### src/rtl/ahb_lcd_seq.sv
// ahb_lcd_seq -- AHB-Lite slave that queues LCD command/data words in a FIFO
// and replays each one as an 8080-style parallel write cycle on the LCD pins.
//
// Optional feature: define LCD_SEQ_IRQ_EN to add the LCD_IRQ output and the
// CTRL[2] irq_en bit. Without it, CTRL[2] reads 0 and writes to it are ignored.
//
// Ports
//   HCLK, HRESETn             clock, asynchronous active-low reset
//   HSEL, HREADY, HADDR,
//   HTRANS, HSIZE, HPROT,
//   HWRITE, HWDATA            AHB-Lite slave inputs (HSIZE/HPROT ignored)
//   HREADYOUT, HRESP          tied to ready / OKAY
//   HRDATA                    read data (STATUS, CTRL; CMD/DATA read 0)
//   LCD_CS, LCD_WR            active-low chip select and write strobe
//   LCD_RS, LCD_DATA          register select (0 cmd, 1 data) and data bus
//   LCD_RD                    held high
//   LCD_RST, LCD_BL_CTR       CTRL[0], CTRL[1]
//   LCD_IRQ                   (LCD_SEQ_IRQ_EN only) idle-and-empty or overflow
//
// Register map (HADDR[3:2]): 0 CMD(W), 1 DATA(W), 2 STATUS(R), 3 CTRL(RW)
//   STATUS = {22'b0, level[5:0], ovf, empty, full, busy}
module ahb_lcd_seq #(
    parameter int FIFO_DEPTH = 16,
    parameter int SETUP_CYC  = 2,
    parameter int STROBE_CYC = 3,
    parameter int HOLD_CYC   = 1
) (
    input  logic        HCLK,
    input  logic        HRESETn,
    input  logic        HSEL,
    input  logic        HREADY,
    input  logic [31:0] HADDR,
    input  logic [1:0]  HTRANS,
    input  logic [2:0]  HSIZE,
    input  logic [3:0]  HPROT,
    input  logic        HWRITE,
    input  logic [31:0] HWDATA,
    output logic        HREADYOUT,
    output logic [31:0] HRDATA,
    output logic        HRESP,
    output logic        LCD_CS,
    output logic        LCD_RS,
    output logic        LCD_WR,
    output logic        LCD_RD,
    output logic        LCD_RST,
    output logic [15:0] LCD_DATA,
    output logic        LCD_BL_CTR
`ifdef LCD_SEQ_IRQ_EN
    ,
    output logic        LCD_IRQ
`endif
);

    localparam int AW   = $clog2(FIFO_DEPTH);
    localparam int MAXC = (SETUP_CYC > STROBE_CYC) ?
                          ((SETUP_CYC > HOLD_CYC) ? SETUP_CYC : HOLD_CYC) :
                          ((STROBE_CYC > HOLD_CYC) ? STROBE_CYC : HOLD_CYC);
    localparam int CW   = $clog2(MAXC + 1);

    typedef enum logic [1:0] {
        S_IDLE,
        S_SETUP,
        S_STROBE,
        S_HOLD
    } state_e;

    // ------------------------------------------------------------------
    // AHB address/data phase pipeline
    // ------------------------------------------------------------------
    logic       addr_phase;
    logic       dp_valid_q;
    logic       dp_write_q;
    logic [1:0] dp_addr_q;

    assign addr_phase = HSEL & HTRANS[1] & HREADY;

    always_ff @(posedge HCLK or negedge HRESETn) begin
        if (!HRESETn) begin
            dp_valid_q <= 1'b0;
            dp_write_q <= 1'b0;
            dp_addr_q  <= '0;
        end else begin
            dp_valid_q <= addr_phase;
            if (addr_phase) begin
                dp_write_q <= HWRITE;
                dp_addr_q  <= HADDR[3:2];
            end
        end
    end

    logic wr_cmd, wr_dat, wr_ctrl, rd_status, rd_ctrl;

    assign wr_cmd    = dp_valid_q &  dp_write_q & (dp_addr_q == 2'd0);
    assign wr_dat    = dp_valid_q &  dp_write_q & (dp_addr_q == 2'd1);
    assign wr_ctrl   = dp_valid_q &  dp_write_q & (dp_addr_q == 2'd3);
    assign rd_status = dp_valid_q & ~dp_write_q & (dp_addr_q == 2'd2);
    assign rd_ctrl   = dp_valid_q & ~dp_write_q & (dp_addr_q == 2'd3);

    // ------------------------------------------------------------------
    // FIFO: pointers carry one extra bit so full and empty are distinct
    // ------------------------------------------------------------------
    logic [16:0] mem [FIFO_DEPTH];
    logic [AW:0] wr_ptr_q, rd_ptr_q, level;
    logic        empty, full, push, push_ok, drop, pop;

    assign level   = wr_ptr_q - rd_ptr_q;
    assign empty   = (level == '0);
    assign full    = (level == (AW + 1)'(FIFO_DEPTH));
    assign push    = wr_cmd | wr_dat;
    // full is the pre-pop value: a push into a full FIFO drops even if a pop
    // frees a slot in the same cycle
    assign push_ok = push & ~full;
    assign drop    = push & full;

    always_ff @(posedge HCLK) begin
        if (push_ok) begin
            mem[wr_ptr_q[AW-1:0]] <= {wr_dat, HWDATA[15:0]};
        end
    end

    always_ff @(posedge HCLK or negedge HRESETn) begin
        if (!HRESETn) begin
            wr_ptr_q <= '0;
            rd_ptr_q <= '0;
        end else begin
            if (push_ok) wr_ptr_q <= wr_ptr_q + 1'b1;
            if (pop)     rd_ptr_q <= rd_ptr_q + 1'b1;
        end
    end

    // Sticky overflow; a drop in the clearing cycle keeps it set
    logic ovf_q;

    always_ff @(posedge HCLK or negedge HRESETn) begin
        if (!HRESETn) begin
            ovf_q <= 1'b0;
        end else if (drop) begin
            ovf_q <= 1'b1;
        end else if (rd_status) begin
            ovf_q <= 1'b0;
        end
    end

    // ------------------------------------------------------------------
    // CTRL register
    // ------------------------------------------------------------------
    logic ctrl_rst_q, ctrl_bl_q, irq_en;

    always_ff @(posedge HCLK or negedge HRESETn) begin
        if (!HRESETn) begin
            ctrl_rst_q <= 1'b0;
            ctrl_bl_q  <= 1'b0;
        end else if (wr_ctrl) begin
            ctrl_rst_q <= HWDATA[0];
            ctrl_bl_q  <= HWDATA[1];
        end
    end

`ifdef LCD_SEQ_IRQ_EN
    logic irq_en_q;

    always_ff @(posedge HCLK or negedge HRESETn) begin
        if (!HRESETn) begin
            irq_en_q <= 1'b0;
        end else if (wr_ctrl) begin
            irq_en_q <= HWDATA[2];
        end
    end

    assign irq_en = irq_en_q;
`else
    assign irq_en = 1'b0;
`endif

    // ------------------------------------------------------------------
    // Write-cycle FSM
    // ------------------------------------------------------------------
    state_e        state_q, state_d;
    logic [CW-1:0] cnt_q, cnt_d;
    logic          busy;

    assign busy = (state_q != S_IDLE);

    always_ff @(posedge HCLK or negedge HRESETn) begin
        if (!HRESETn) begin
            state_q <= S_IDLE;
            cnt_q   <= '0;
        end else begin
            state_q <= state_d;
            cnt_q   <= cnt_d;
        end
    end

    always_comb begin
        state_d = state_q;
        cnt_d   = cnt_q;
        pop     = 1'b0;
        unique case (state_q)
            S_IDLE: begin
                if (!empty) begin
                    pop     = 1'b1;
                    state_d = S_SETUP;
                    cnt_d   = CW'(SETUP_CYC - 1);
                end
            end
            S_SETUP: begin
                if (cnt_q == '0) begin
                    state_d = S_STROBE;
                    cnt_d   = CW'(STROBE_CYC - 1);
                end else begin
                    cnt_d = cnt_q - 1'b1;
                end
            end
            S_STROBE: begin
                if (cnt_q == '0) begin
                    state_d = S_HOLD;
                    cnt_d   = CW'(HOLD_CYC - 1);
                end else begin
                    cnt_d = cnt_q - 1'b1;
                end
            end
            S_HOLD: begin
                if (cnt_q != '0) begin
                    cnt_d = cnt_q - 1'b1;
                end else if (!empty) begin
                    // chain straight into the next word, CS stays low
                    pop     = 1'b1;
                    state_d = S_SETUP;
                    cnt_d   = CW'(SETUP_CYC - 1);
                end else begin
                    state_d = S_IDLE;
                end
            end
            default: state_d = S_IDLE;
        endcase
    end

    always_comb begin
        LCD_CS = 1'b1;
        LCD_WR = 1'b1;
        unique case (state_q)
            S_IDLE:   begin LCD_CS = 1'b1; LCD_WR = 1'b1; end
            S_SETUP:  begin LCD_CS = 1'b0; LCD_WR = 1'b1; end
            S_STROBE: begin LCD_CS = 1'b0; LCD_WR = 1'b0; end
            S_HOLD:   begin LCD_CS = 1'b0; LCD_WR = 1'b1; end
            default:  begin LCD_CS = 1'b1; LCD_WR = 1'b1; end
        endcase
    end

    // RS/DATA load only on SETUP entry and are held otherwise
    logic        rs_q;
    logic [15:0] data_q;

    always_ff @(posedge HCLK or negedge HRESETn) begin
        if (!HRESETn) begin
            rs_q   <= 1'b0;
            data_q <= '0;
        end else if (pop) begin
            {rs_q, data_q} <= mem[rd_ptr_q[AW-1:0]];
        end
    end

`ifdef LCD_SEQ_IRQ_EN
    logic irq_q;

    always_ff @(posedge HCLK or negedge HRESETn) begin
        if (!HRESETn) begin
            irq_q <= 1'b0;
        end else begin
            irq_q <= irq_en & ((~busy & empty) | ovf_q);
        end
    end

    assign LCD_IRQ = irq_q;
`endif

    // ------------------------------------------------------------------
    // Read data and fixed outputs
    // ------------------------------------------------------------------
    always_comb begin
        HRDATA = '0;
        if (rd_status) begin
            HRDATA = {22'b0, 6'(level), ovf_q, empty, full, busy};
        end else if (rd_ctrl) begin
            HRDATA = {29'b0, irq_en, ctrl_bl_q, ctrl_rst_q};
        end
    end

    assign HREADYOUT  = 1'b1;
    assign HRESP      = 1'b0;
    assign LCD_RD     = 1'b1;
    assign LCD_RS     = rs_q;
    assign LCD_DATA   = data_q;
    assign LCD_RST    = ctrl_rst_q;
    assign LCD_BL_CTR = ctrl_bl_q;

    logic unused_inputs;
    assign unused_inputs = ^{HSIZE, HPROT, HTRANS[0], HADDR[31:4], HADDR[1:0], HWDATA[31:16]};

endmodule

### config.mk
export PLATFORM = ihp-sg13g2
export DESIGN_NAME = ahb_lcd_seq
export DESIGN_NICKNAME = d
export VERILOG_FILES = /design/src/rtl/ahb_lcd_seq.sv
export SDC_FILE = /design/constraint.sdc
export NUM_CORES = 1
export LEC_CHECK = 0
export ABC_AREA = 1
export BUFFER_PORTS_ARGS = -buffer_cell sg13g2_buf_2
export CORE_ASPECT_RATIO = 1.2
export CORE_MARGIN = 17
export CORE_UTILIZATION = 59
export CTS_BUF_LIST = sg13g2_buf_8
export CTS_CLUSTER_DIAMETER = 60
export DETAILED_ROUTE_END_ITERATION = 16
export HOLD_SLACK_MARGIN = 0.15
export PLACE_DENSITY = 0.92
export SLEW_MARGIN = 15
export SYNTH_ARGS = -nofsm -noshare
export SYNTH_HDL_FRONTEND = slang
export SYNTH_SLANG_ARGS = --single-unit
### constraint.sdc
create_clock -name HCLK -period 3.4 [get_ports HCLK]
set_clock_uncertainty 0.15 [all_clocks]
set_input_delay 0.34 -clock HCLK [delete_from_list [all_inputs] [get_ports HCLK]]
set_output_delay 0.34 -clock HCLK [all_outputs]
set_load 0.02 [all_outputs]
Word level (Yosys, flattened, before mapping)
Memories as Yosys holds them, arrays and structs flattened. A register that Yosys moved wholly into a read port is not among the register bits.
Cells that the tools add are included.
- multiplexer cells: 22
- equal/unequal tests: 11
- reduce and logical (&&, ||, !) cells: 11
- add/subtract/negate cells: 4
- bitwise gates (word level): 14
- operator list (cell ; count):
    two-way mux 2 bit ; 9
    case mux 2 bit (4 select lines) ; 2
    AND 1 bit ; 11
    adder 5 x 1 -> 5 bit, second input constant ; 2
    two-way mux 9 bit ; 1
    equality test 2 bit, second input constant ; 4
    != test 2 bit, second input constant ; 4
    two-way mux 1 bit ; 7
    zero test 2 bit ; 3
    case mux 1 bit (2 select lines) ; 3
    nonzero test 2 bit ; 3
    OR reduction 3 bit ; 2
    equality test 5 bit, second input constant ; 1
    zero test 5 bit ; 1
    subtractor 5 bit ; 1
    equality test 2 x 1 -> 1 bit, second input constant ; 2
    AND reduction 4 bit ; 1
    NOT 1 bit ; 2
    subtractor 2 x 1 -> 2 bit, second input constant ; 1
    zero test 1 bit ; 1
    bitwise OR 1 bit ; 1
- memories kept: 1
- input bits: 78
- word-level logic and storage cells: 73
- register bits after elaboration: 21
- bits in writable memories: 272
- output and inout port bits: 56
- memory list (memory ; depth ; bits a word ; read ports ; clocked after Yosys merged registers in ; write ports ; RTL line ; RTL):
    mem ; 16 ; 17 ; 1 ; 1 ; 1 ; 102 ; logic [16:0] mem [FIFO_DEPTH];

Longest topological paths before layout
Gate-level depths: netlist (run 1).
- word-level depth: 6
- mapped depth: 17
- mapped depth without buffers: 14

Worst setup path before layout (run 1)
Ideal clock, no wire load.
- kind: register to output
- start: reg rd_ptr_q[2]
- end: out HRDATA[1]
- buffers on the path: 3
- cell stages (with the launch flop): 11
- data arrival time: 1.139 ns
- slack: 1.771 ns
- cells stage by stage: dfrbpq_1 buf_4 nor2_2 nor2_1 or2_1 nand3_1 a21oi_2 nand2_2 buf_8 buf_16 o21ai_1
- cells in the longest elaborated chain, start to end: 3
- RTL lines (item ; RTL line ; RTL):
    start: declaration ; 103 ; logic [AW:0] wr_ptr_q, rd_ptr_q, level;
    start signal: assignment ; 127 ; if (pop) rd_ptr_q <= rd_ptr_q + 1'b1;
    subtractor 5 bit ; 106 ; assign level = wr_ptr_q - rd_ptr_q;
    equality test 5 bit ; 108 ; assign full = (level == (AW + 1)'(FIFO_DEPTH));
    two-way mux 9 bit ; 282 ; if (rd_status) begin
    end: declaration ; 39 ; output logic [31:0] HRDATA,
No other way between the ends.

Final worst setup path (run 1)
- start: reg rd_ptr_q[0]
- end: mem mem[1][8]
- cells in the longest elaborated chain, start to end: 6
- RTL lines (item ; RTL line ; RTL):
    subtractor 5 bit ; 106 ;
    equality test 5 bit ; 108 ;
    NOT 1 bit ; 112 ; assign push_ok = push & ~full;
    AND 1 bit ; 112 ;
    two-way mux 1 bit ; 116 ; if (push_ok) begin
    two-way mux 1 bit (not written as such) ; 117 ; mem[wr_ptr_q[AW-1:0]] <= {wr_dat, HWDATA[15:0]};
    end: declaration ; 102 ;
No other way between the ends.

==> run summary, run 1 <==
Max clock buf depth: 3
NetSw: 3.49 mW
Area of the core: 50,900 um^2
Reg2reg path depth: 15
Avg Inst Size Synth: 15.6 um^2
Hold Path Cell Cnt: 2
First-pass GRT wire length: 113 mm
Area delta synth->final: 14.1%
CTS tree: built
Hold Path Class: flip-flop to flip-flop
Sequential share of the synthesized area: 49.7%
R2R Setup Slk: 0.37 ns
Count leader, synth: nand2_1
Startpoint types: flip-flop
Drt pass-1 iters: 6
Post-layout min period: 3.03 ns
CP Launch Point: rd_ptr_q[0]
Clk pwr share: 18.2%
RSZ-0062 raised after global routing: false
Sum of negative setup slack: 0 ns
Total Power: 10.9 mW
Final hold vios: 0
Post-Route WL: 74.1 mm
Period utilization: 89.0%
CP max stage delay: 0.56 ns
Top-area cell type share of the netlist area: 49.7%
Worst slew margin: 68.5%
GP Congestion: 0.481
Clock Latency Late Sink: 0.29 ns
I/O Pins: 134
Stages on the worst setup path: 15
Vias in the first global route: 15,600
Worst VDD drop: 6690 uV
Final core occ: 68.4%
Pwr dens: 312 nW/um^2
IO Port Bufs: 53
Worst r2r src: rd_ptr_q[0]
Htree depth: 3
Mux cell area share after synthesis: 0.178%
Yosys warns: 1
Sw Ratio: 32.1%
Largest net degree at the start of global routing: 9
Clock transition at the registers of the reported paths: 0.03 ns
Leak pwr: 1250 nW
Crit. End Element: flip-flop
Max cap viols: 0
Worst R2R End: mem[1][8]
Pint: 7.37 mW
Crit path max-delay cell type: nand4_1
Chip Width: 242 um
Initial core utilization: 59.9%
Clock root buffer master: buf_8
Count of cell types in the netlist: 34
Initial antenna violation count: 0
Gate power share: 31.3%
Die height: 283 um
Core Rows: 65
Critical path's top delay family: simple AND/OR/NAND/NOR gates
Synthesized instance count: 1,954
Via Count: 16,500
Run status: completed
# diodes: 0
Wire per inst: 30.0 um
WHS: 0.145 ns
Share of cells above drive strength 1: 8.38%
Ranking of synthesized cells by area: dfrbpq_1 50%, nand2_1 13%, nand4_1 10%
Critical path peak fanout: 8
Total GRT Usage: 14.0%
Worst Path Buf+Inv: 4
DRC: 0
Area leader, netlist: dfrbpq_1
Simple-Gate Fraction of Synth Area: 33.0%
Flops & latches, synth: 310
Top FF cell, synth: dfrbpq_1
Least-Margin Pin Slew: 0.791 ns
Well Taps: 0
Via/cell ratio: 6.67
Detail Placement HPWL: 52.9 mm
Max-slew violations: 0
Die Area: 68,500 um^2
CP endpoint: mem[1][8]
CP Data Arrival Time: 3.05 ns
Clock tree sinks: 310
Max-fanout violation count: 0
Setup WS pre-CTS: 0.774 ns
Kind of critical path: flip-flop to flip-flop
Starting DRT DRC Count: 1,633
Xor/xnor share of the synthesized area: 0.570%
Compound-gate portion of the synthesized area: 6.38%
GRT overflow: 0
Cell Area, Synth: 30,500 um^2
CP Data Required Time: 3.42 ns
Seq pwr share: 50.5%
Main combinational cell family by area after synthesis: simple AND/OR/NAND/NOR gates
Final worst slack: 0.374 ns
Final net count: 2,547
Setup violators final: 0
Routed Antenna Nets: 0
Clock buffer count from CTS: 48
Fmax: 0.331 GHz
Post-synth top cells: 535 x nand2_1, 310 x dfrbpq_1, 288 x nand4_1
CP Cell Sequence: nand2_2 -> a21oi_2 -> nand2_2 -> nand3_1 -> nand2_1 -> nand2_1 -> nand2_2 -> nand2_2 -> buf_1 -> buf_1 -> nand4_1 -> buf_1 -> nand2_1 -> nand2_1 -> dlygate4sd3_1
worst min path at each step:
stage	start	endpoint
final	LCD_DATA[13]	LCD_DATA[13]
after global routing	mem[9][12]	mem[9][12]
after CTS	mem[12][10]	mem[12][10]
after detailed placement	LCD_DATA[8]	LCD_DATA[8]
after global placement	ovf_q	ovf_q
after floorplan	rd_ptr_q[4]	rd_ptr_q[4]
cell type report:
cell class	count	area, um^2
Sequential cell	310	15200
Multi-Input combinational cell	1354	12200
Timing Repair Buffer	415	3820
Clock buffer	49	1160
Inverter	42	256
Clock inverter	2	10.9
Fill cell	2274	16100
Tie cell	298	2160
logic make-up (layout without fill, tap and decap cells):
family	Yosys count	after routing
AO/OA/AOI/OAI	188	188
AND/OR/NAND/NOR	1151	1151
buffers and inverters	288	508
flip-flops	310	310
multiplexers	3	3
XOR/XNOR	12	12
other	2	298
state kept, by name, summed over array words and instances, names as in the netlist:
| name | cells |
|---|---|
| LCD_BL_CTR | 1 |
| LCD_DATA | 16 |
| LCD_RS | 1 |
| LCD_RST | 1 |
| cnt_q | 2 |
| dp_addr_q | 2 |
| dp_valid_q | 1 |
| dp_write_q | 1 |
| mem | 272 |
| ovf_q | 1 |
| rd_ptr_q | 5 |
| state_q | 2 |
| wr_ptr_q | 5 |
per-stage QoR:
step                instance area [um^2]  std cells
finish                             34800       2470
global route                       34800       2470
CTS                                34800       2470
detailed placement                 32400       2342
global placement                   32400       2342
floorplan                          32700       2250
power by group through the flow:
stage	Sequential [mW]	Combinational (mW)	Clock, mW
after global routing	5.51	3.67	2.09
after floorplan	5.48	2.05	0
final	5.48	3.40	1.98
after detailed placement	5.51	3.11	0
after global placement	5.49	3.00	0
after CTS	5.47	3.26	1.95
routing by layer:
layer,wire length (um),global-route usage [%],part of all wire (%),vias to the layer above
Metal5,257,0,0.35,-
Metal4,9450,2.56,13,35
Metal3,29900,19.9,40,1297
Metal2,34500,35.4,47,7508
Metal1,-,-,-,7646
worst reg2reg max path, stage by stage (launching register included):
cell	delay (ns)
dfrbpq_1	0.34
nand2_2	0.15
a21oi_2	0.12
nand2_2	0.07
nand3_1	0.09
nand2_1	0.07
nand2_1	0.05
nand2_2	0.08
nand2_2	0.12
buf_1	0.18
buf_1	0.19
nand4_1	0.56
buf_1	0.26
nand2_1	0.07
nand2_1	0.05
dlygate4sd3_1	0.37
layout by cell type (no fill, tap or decap), drive strengths merged:
master	synthesis	layout
nand2	623	623
buf	246	387
dfrbpq	310	310
nand4	288	288
tiehi	1	274
nand3	86	86
nand2b	77	77
dlygate4sd3	0	77
o21ai	71	71
a21oi	61	61
nor2	53	53
inv	42	44
a221oi	36	36
tielo	1	24
a22oi	19	19
and2	13	13
xnor2	11	11
nor3	5	5
nor2b	3	3
mux2	3	3
or2	1	1
a21o	1	1
and3	1	1
xor2	1	1
nor4	1	1
repair_timing:
item                                   in CTS  in global routing
setup buffers                               0                  0
hold buffers                               77                  0
endpoints found under the hold margin      90                  0
gates resized for setup                     0                  0
(Power assumes the default switching activity.)
==> run 2: changes to the inputs <==
--- a/config.mk
+++ b/config.mk
@@ -14,7 +14,9 @@
 export CTS_CLUSTER_DIAMETER = 60
 export DETAILED_ROUTE_END_ITERATION = 16
 export HOLD_SLACK_MARGIN = 0.15
+export MAX_ROUTING_LAYER = Metal4
 export PLACE_DENSITY = 0.92
+export RECOVER_POWER = 100
 export SLEW_MARGIN = 15
 export SYNTH_ARGS = -nofsm -noshare
 export SYNTH_HDL_FRONTEND = slang
==> run 2 against run 1 <==
Combinational power shrank 1%. Flip-flop and latch count did not move. Critical path type unchanged. Die area unchanged. Fmax shrank 2.2%.
==> run summary, run 2 (synthesis results as in run 1) <==
Largest register FFs: 272
Max-fanout violation count: 0
IO Port Bufs: 53
Startpoint types: flip-flop
Final hold vios: 0
Die height: 283 um
CP Cell Sequence: nand2_2 -> a21oi_2 -> nand2_1 -> nand3_1 -> nand2_1 -> nand2_1 -> nand2_1 -> nand2_2 -> buf_1 -> buf_1 -> nand4_1 -> buf_1 -> nand2_1 -> nand2_1 -> dlygate4sd3_1
Final worst slack: 0.306 ns
Initial antenna violation count: 0
Worst VDD drop: 6720 uV
Well Taps: 0
DRC: 0
Hold Path Class: flip-flop to flip-flop
Final core occ: 68.1%
Core Rows: 65
Most frequent cells in the layout: 561 x nand2_1, 315 x buf_1, 310 x dfrbpq_1
I/O Pins: 134
# diodes: 0
Worst Path Buf+Inv: 4
Max clock buf depth: 3
Die Area: 68,500 um^2
Max cap viols: 0
Routed Antenna Nets: 0
Kind of critical path: flip-flop to flip-flop
Area delta synth->final: 13.5%
GP Congestion: 0.594
Clock tree sinks: 310
Setup violators final: 0
Total Power: 10.8 mW
Via/cell ratio: 6.70
CP Data Arrival Time: 3.12 ns
Setup WS pre-CTS: 0.774 ns
Area of the core: 50,900 um^2
Design Area, Final: 34,700 um^2
WHS: 0.144 ns
Critical path peak fanout: 8
Final net count: 2,547
Clock root buffer master: buf_8
CP Data Required Time: 3.42 ns
GRT overflow: 0
Area post-placement: 32,400 um^2
First-pass GRT wire length: 113 mm
Via Count: 16,600
Htree depth: 3
Starting DRT DRC Count: 1,614
Total GRT Usage: 19.3%
Vias in the first global route: 15,700
Detail Placement HPWL: 52.9 mm
Clock Latency Late Sink: 0.29 ns
Fill count: 2,314
Least-Margin Pin Slew: 0.772 ns
Sum of negative setup slack: 0 ns
Drt pass-1 iters: 5
Pwr dens: 312 nW/um^2
Dpl cells: 2,342
Share of cells above drive strength 1: 5.71%
Fmax: 0.323 GHz
Final Non-Filler Cells: 2,470
Crit. End Element: flip-flop
Commonest non-fill, non-tap cell in the layout: nand2_1
Most frequent CP cell: nand2_1
Largest net degree at the start of global routing: 9
Clock transition at the registers of the reported paths: 0.03 ns
Worst slew margin: 69.2%
Post-Route WL: 74.0 mm
CP max stage delay: 0.57 ns
Max-slew violations: 0
Crit path max-delay cell type: nand4_1
Run status: completed
Chip Width: 242 um
CTS tree: built
Clock buffer count from CTS: 48
RSZ-0062 raised after global routing: false
Post-layout min period: 3.09 ns
Period utilization: 91.0%
Initial core utilization: 59.9%
Wire per inst: 30.0 um
Critical path's top delay family: simple AND/OR/NAND/NOR gates
Leak pwr: 1250 nW
## run 2: cell count changes in the layout (fill, tap and decap cells not counted)
cell     previous run  this run
buf_2              61        23
nand2_2            88        62
buf_1             277       315
a21oi_1            59        60
a21oi_2             2         1
inv_1              39        40
nand2_1           535       561
inv_2               2         1
## run 2: tightest hold or removal path, stage by stage (launching register included)
cell and delay, ns:
dfrbpq_1 0.18, nand2_1 0.04, o21ai_1 0.04
## run 2: timing repair
| item | CTS | global route |
|---|---|---|
| endpoints found under the setup margin | 0 | 0 |
| hold buffers | 77 | 0 |
| setup buffers | 0 | 0 |
| hold endpoints to repair | 90 | 0 |
| resized for setup | 0 | 0 |
## run 2: power by group
group	switching, mW	total, mW	internal [mW]
Clock	0.917	1.98	1.07
Sequential	0.224	5.48	5.25
Combinational	2.34	3.36	1.02
## run 2: layout make-up
class / instances / area (um^2) / area share [%]
sequential: 310 / 15200 / 43.8
timing repair buffer: 415 / 3750 / 10.8
clock buffer: 49 / 1160 / 3.33
clock inverter: 2 / 10.9 / 0.0314
multi-input combinational: 1354 / 12100 / 35.0
inverter: 42 / 254 / 0.733
tie: 298 / 2160 / 6.24
## run 2: path summary, 6_finish.rpt
check	startpoint	to	slack [ns]	depth (start not counted)
max in group asynchronous	HRESETn	wr_ptr_q[0]	2.01	4
min in group asynchronous	HRESETn	dp_valid_q	0.53	2
setup reg to reg	rd_ptr_q[0]	mem[1][4]	0.31	15
setup / recovery	rd_ptr_q[0]	mem[1][4]	0.31	15
hold / removal	LCD_DATA[13]	LCD_DATA[13]	0.14	2
hold reg to reg	LCD_DATA[13]	LCD_DATA[13]	0.14	2
## run 2: layer usage
metal	GRT usage (%)	vias to the layer above	wire (um)
Metal1	-	7649	-
Metal2	35.3	7561	34200
Metal3	19.9	1340	30200
Metal4	2.61	0	9640
Metal5	-	-	0
